$ cat config.mk
export PLATFORM = asap7
export DESIGN_NAME = reg_bank_wb
export DESIGN_NICKNAME = d
export VERILOG_FILES = /design/src/rtl/reg_bank_wb.sv
export SDC_FILE = /design/constraint.sdc
export NUM_CORES = 2
export LEC_CHECK = 0
export BUFFER_PORTS_ARGS = -buffer_cell BUFx2_ASAP7_75t_R
export CELL_PAD_IN_SITES_DETAIL_PLACEMENT = 0
export CELL_PAD_IN_SITES_GLOBAL_PLACEMENT = 1
export CORE_ASPECT_RATIO = 0.7
export CORE_MARGIN = 0.75
export CORE_UTILIZATION = 37
export CORNER = BC
export CTS_BUF_LIST = BUFx4_ASAP7_75t_R BUFx8_ASAP7_75t_R BUFx16f_ASAP7_75t_R
export CTS_CLUSTER_SIZE = 40
export DETAILED_ROUTE_END_ITERATION = 12
export PLACE_DENSITY_LB_ADDON = 0.08
export SLEW_MARGIN = 20
export SYNTH_ARGS = -nofsm -noshare
export SYNTH_HDL_FRONTEND = slang
export SYNTH_SLANG_ARGS = --single-unit
$ cat constraint.sdc
# times in ps, capacitances in fF
create_clock -name clk -period 260 [get_ports clk]
set_input_delay 13 -clock clk [delete_from_list [all_inputs] [get_ports clk]]
set_output_delay 13 -clock clk [all_outputs]
set_load 10 [all_outputs]
$ cat src/rtl/reg_bank_wb.sv
// ---------------------------------------------------------------------------
// reg_bank_wb
//
// 32 x 32-bit register file for the write-back stage. It has two
// combinational read ports and one synchronous write port.
//   - r0 is hard-wired to zero. Writes to r0 are dropped and not counted.
//   - r29 ($sp) resets to SP_INIT. Every other register resets to zero.
//   - With BYPASS=1, a read that hits the register being written in this
//     cycle returns write_data before the clock edge. This forwarding is
//     suppressed while reset is high.
//   - wr_count is a free-running 16-bit debug count of accepted writes.
//     It wraps silently.
//
// Parameters
//   SP_INIT     reset value of r29
//   BYPASS      1 = same-cycle write-to-read forwarding enabled
//
// Ports
//   clk         system clock, all state updates on the rising edge
//   reset       synchronous, active-high reset
//   reg_write   write enable for the current cycle
//   read_reg1   read port 1 address (rs)
//   read_reg2   read port 2 address (rt)
//   write_reg   destination address (rt, 29, 31 or rd)
//   write_data  write-back value
//   read_data1  value of register read_reg1
//   read_data2  value of register read_reg2
//   wr_count    number of accepted writes (debug)
// ---------------------------------------------------------------------------
module reg_bank_wb #(
    parameter logic [31:0] SP_INIT = 32'd227,
    parameter logic        BYPASS  = 1'b1
) (
    input  logic        clk,
    input  logic        reset,
    input  logic        reg_write,
    input  logic [4:0]  read_reg1,
    input  logic [4:0]  read_reg2,
    input  logic [4:0]  write_reg,
    input  logic [31:0] write_data,
    output logic [31:0] read_data1,
    output logic [31:0] read_data2,
    output logic [15:0] wr_count
);

    localparam logic [4:0] SP_ADDR = 5'd29;

    logic [31:0] regs [32];
    logic        wr_accept;
    logic        fwd1;
    logic        fwd2;

    // reg_write is tested first. This keeps an X/Z on write_reg from
    // propagating into the enable while no write is requested.
    always_comb begin
        wr_accept = 1'b0;
        if (reg_write == 1'b1 && reset == 1'b0) begin
            wr_accept = (write_reg != 5'd0);
        end
    end

    // Storage. r0 has a slot so that indexing stays uniform, but that slot
    // is only ever cleared and is never presented on a read port.
    always_ff @(posedge clk) begin
        if (reset) begin
            for (int unsigned i = 0; i < 32; i++) begin
                if (i == 29) begin
                    regs[i[4:0]] <= SP_INIT;
                end else begin
                    regs[i[4:0]] <= '0;
                end
            end
        end else if (wr_accept) begin
            regs[write_reg] <= write_data;
        end
    end

    always_ff @(posedge clk) begin
        if (reset) begin
            wr_count <= '0;
        end else if (wr_accept) begin
            wr_count <= wr_count + 16'd1;
        end
    end

    // Forwarding hits. wr_accept already excludes reset and r0.
    always_comb begin
        fwd1 = 1'b0;
        fwd2 = 1'b0;
        if (BYPASS == 1'b1 && wr_accept) begin
            fwd1 = (read_reg1 == write_reg);
            fwd2 = (read_reg2 == write_reg);
        end
    end

    always_comb begin
        read_data1 = '0;
        read_data2 = '0;
        if (read_reg1 != 5'd0) begin
            read_data1 = fwd1 ? write_data : regs[read_reg1];
        end
        if (read_reg2 != 5'd0) begin
            read_data2 = fwd2 ? write_data : regs[read_reg2];
        end
    end

    // SP_ADDR documents which slot the reset loop treats specially.
    logic unused_sp;
    assign unused_sp = ^SP_ADDR;

endmodule

# Word level (Yosys, flattened, before mapping)
# Memories as Yosys holds them, arrays and structs flattened.
# Index checks and enable logic that the tools add are counted.
[totals]
regBits = 16
ramBits = 1024
in_bits = 50
out_inout_bits = 80
elab_cells = 26
memories = 1
[mem_list]
columns = ["memory", "words", "word_bits", "rd", "rd_ports_with_merged_regs", "write_ports", "line", "text"]
rows = [
  ["regs", 32, 32, 2, 0, 32, "48", "logic [31:0] regs [32];"],
]
[classes]
addsub = 1
n_eq_ne = 2
n_mux = 15
bitwise_logic = 1
n_reduce_logical = 5
[op_table]
columns = ["cell", "n"]
rows = [
  ["$mux 32", 5],
  ["$reduce_or 32->1", 1],
  ["$add 16x1->16 const B", 1],
  ["$reduce_bool 5->1", 3],
  ["$eq 5x5->1", 2],
  ["$mux 1", 9],
  ["$mux 5", 1],
  ["$logic_and 1x1->1", 1],
  ["$not 1->1", 1],
]

# Longest topological paths before layout
[logic_depth]
depth_word = 8
depth_mapped = 10
depth_no_buf = 6

# Worst setup path before layout
# OpenSTA, ideal clock, no wires.
[synth_path]
path_kind = "reg-to-reg"
startpoint = "register wr_count[0]"
endpoint = "register wr_count[15]"
setup_time_ps = 14.9
t_arrival_ps = 193.8
required_ps = 245.1
slack_ps = 51.3
stages_incl_launch_ff = 7
path_buffers = 1
synth_period_minus_slack_ps = 208.7
path_cell_list = "DFFHQNx1 -> INVx1 -> AND4x1 -> BUFx6f -> AND4x1 -> XNOR2x1 -> AND2x4"
[synth_via]
elab_chain_cells = 1
[synth_lines]
columns = ["item", "line", "text"]
rows = [
  ["start, declared", "43", "output logic [15:0] wr_count"],
  ["start signal, assigned", "82", "wr_count <= wr_count + 16'd1;"],
  ["$add 16x1->16", "82", ""],
]
# No other way between the ends.
# A chain may end at the register's enable or synchronous reset.

==> qor.csv <==
stage;metric;value;unit
cts;clk_latency;75;ps
detailed_routing;num_vias;80200;
job;max_cap_viol_count;0;
cts;cts_tree;built;
detailed_routing;finalWirelength;37000;um
grt;use_m2;41.7;%
run_status;violations;setup timing;
synthesis;synth_top_flop_cell;DFFHQNx1;
pwr;p_leak;0.707;uW
floorplanning;die_area;2610;um^2
grt;grtUsagem4;4.79;%
detailed_routing;drc;0;
synthesis;yosysTopAreaCell;DFFHQNx1;
cts;h-tree-depth;2;
grt;grt_max_degree;104;
cts;clockBufferDepth;3;
cts;clk_pin_slew;15;ps
detailed_routing;viasPerCell;9.87;
cells_and_area;area_growth;8.51;%
synthesis;yosys_warnings;1;
floorplanning;start_util;37.2;%
worst_hold_path;holdPathEnd;regs[8][24];
sta;fmax;3480;MHz
grt;grt_use_m3;30.6;%
sta;tightest_slew;245;ps
sta;clock_skew;3.41;ps
synthesis;postSynthCellCount;7442;
cts;numCtsBuffers;55;
sta;fin_crit_sh;111;%
cells_and_area;drive_above_1_share;41.8;%
cells_and_area;final_common_cell;OA21x2;
cells_and_area;fillers;12300;
grt;grt_pass1_wl;48800;um
pwr;p_total;13400;uW
synthesis;synth_compound_area_share;45.4;%
worst_setup_path;r2r-start;wr_count[3];
sta;relSlewSlack;23.4;%
grt;grt_overflow;0;
worst_hold_path;min_delay_path_depth;6;
synthesis;async_reset_ff_share;0;%
cells_and_area;final_cell_mix;OA21x2, DFFHQNx1, OAI21x1;
grt;top_usage_layer;M2;
place;gp_congestion;0.596;
synthesis;synth_fa_ha_area_share;0;%
synthesis;synth_xor_area_share;0.340;%
cells_and_area;fin_nets;7674;
sta;setup_viol;64;
synthesis;syn_nets;7492;
worst_setup_path;cp-start-kind;flip-flop;
synthesis;ys_types;33;
synthesis;yosys_register_bits;1008;
synthesis;synth_comb_area_leader;compound AO/OA/AOI/OAI gates;
sta;rsz0062_at_grt;yes;
cells_and_area;diodes;0;
worst_setup_path;cp.required;247;ps
synthesis;synthTopCellsByArea;DFFHQNx1, OA21x2, OAI21x1;
pwr;peakVddDrop;7.47;mV
detailed_routing;ant_nets;0;
pwr;p_per_area;13500;nW/um^2
detailed_routing;first_pass_iters;6;
sta;worst_slack;-27.7;ps
worst_hold_path;worstHoldPathType;in -> reg;
floorplanning;die_y;43.0;um
sta;finalMaxSlewViolations;0;
floorplanning;die_w;60.7;um
floorplanning;num_rows;153;
floorplanning;boundaryPins;130;
synthesis;ys_seq_area_share;32.3;%
worst_setup_path;worstSetupPathType;reg -> out;
worst_setup_path;r2r-end;wr_count[15];
synthesis;synth_area_per_cell;0.122;um^2
detailed_routing;drt_iter0_markers;2100;
run_status;status;complete, but fails checks;
place;dp.final_hpwl;24000;um
cts;cts_root_buffer;BUFx16f;
synthesis;synth_top_area_share;32.3;%
worst_setup_path;rr_worst_depth;6;
grt;grtUsageTotal;16.2;%
synthesis;synth-simple-area-share;11.6;%
worst_setup_path;crit_path_end_kind;output pin;
place;portBuffers;129;
sta;timing.hold.ws;6.64;ps
worst_setup_path;arrival;275;ps
cts;clock_sinks;1008;
worst_hold_path;hp-start;reset;
worst_setup_path;rrSetupSlack;53;ps
grt;grt_pass1_vias;62600;
sta;period_needed;288;ps
worst_setup_path;path_max_fanout;3;
detailed_routing;post_drt_wl_per_cell;4.56;um
floorplanning;core_area;2440;um^2
sta;hold_viol_final;0;
synthesis;syn_area;909;um^2
flip-flops by register name (all words and copies together) (netlist names):
signal and count:
regs 992, wr_count 16
worst max-delay path: stages, from the launching register on:
cell and delay, ps:
DFFHQNx1 48, NOR2x1 12, AO21x1 19, AO221x1 23
OA21x2 19, AO221x1 28, OA21x2 21, BUFx6f 18
timing repair:
action,in CTS,in global routing
endpoints found under the setup margin,64,64
setup buffers,134,57
resized for setup,205,5
hold buffers,128,2
endpoints found under the hold margin,929,32
pin swaps,359,159
cells in the mapped netlist, drive strengths merged, types with 2 or more instances:
cell	count
AND2	107
AND3	11
AND4	6
AND5	2
AO21	599
AO221	320
AO32	369
AOI211	21
BUF	917
DFFHQN	1008
INV	530
NAND2	568
NOR2	385
OA21	1427
OA211	429
OAI21	612
OR2	24
OR3	80
OR4	3
OR5	2
XNOR2	19
power breakdown:
part / internal (uW) / switching [uW] / leakage [uW] / total, uW
clock: 2390 / 2300 / 0.0225 / 4690
sequential: 5960 / 65.5 / 0.166 / 6020
combinational: 1090 / 1560 / 0.518 / 2650
total: 9440 / 3920 / 0.707 / 13400
per-layer routing:
layer  wire length [um]  part of all wire [%]  up-vias
M7                    0                     0        -
M6                   11                 0.030        2
M5                  665                   1.8        6
M4                 4410                    12      463
M3                16600                    45     6130
M2                15400                    42    46600
M1                    -                     -    27000
area by class of cell:
class                   count  area [um^2]  share of cell area [%]
multi-input cells        4987          522                    53.0
clock buffers              82         22.0                    2.23
inverters                 530         23.5                    2.38
repair buffers           1042          110                    11.1
flip-flops and latches   1008          294                    29.8
well taps                 461         13.4                    1.36
clock inverters            16         1.12                   0.114
stage by stage:
stage               setup WS (ps)  cell area (um^2)  std cells  TNS (ps)  utilization [%]
floorplan                    51.3               909       7442         0                -
global placement            -11.4               932       7709      -195             38.1
detailed placement          -12.3               932       7709      -267             38.1
CTS                         -46.8               981       8069     -1961             40.1
global route                -39.7               986       8126     -1529             40.3
finish                      -27.7               986       8126     -1002             40.3
how the worst max path moves through the flow:
stage	startpoint	end	slack, ps	cells past startpoint
after floorplan	wr_count[0]	wr_count[15]	51	6
after global placement	read_reg1[0]	read_data1[13]	-11	10
after detailed placement	read_reg2[0]	read_data2[17]	-12	10
after CTS	regs[25][17]	read_data2[17]	-47	7
after global routing	regs[25][17]	read_data2[17]	-40	7
final	regs[10][17]	read_data2[17]	-28	7
kinds of logic after synthesis:
family,Yosys count
AOI/OAI and AO/OA,3778
buffers and inverters,1447
and+or+nand+nor,1190
DFF,1008
xor gates and xnor gates,19
Power figures use the tool's default switching activity.
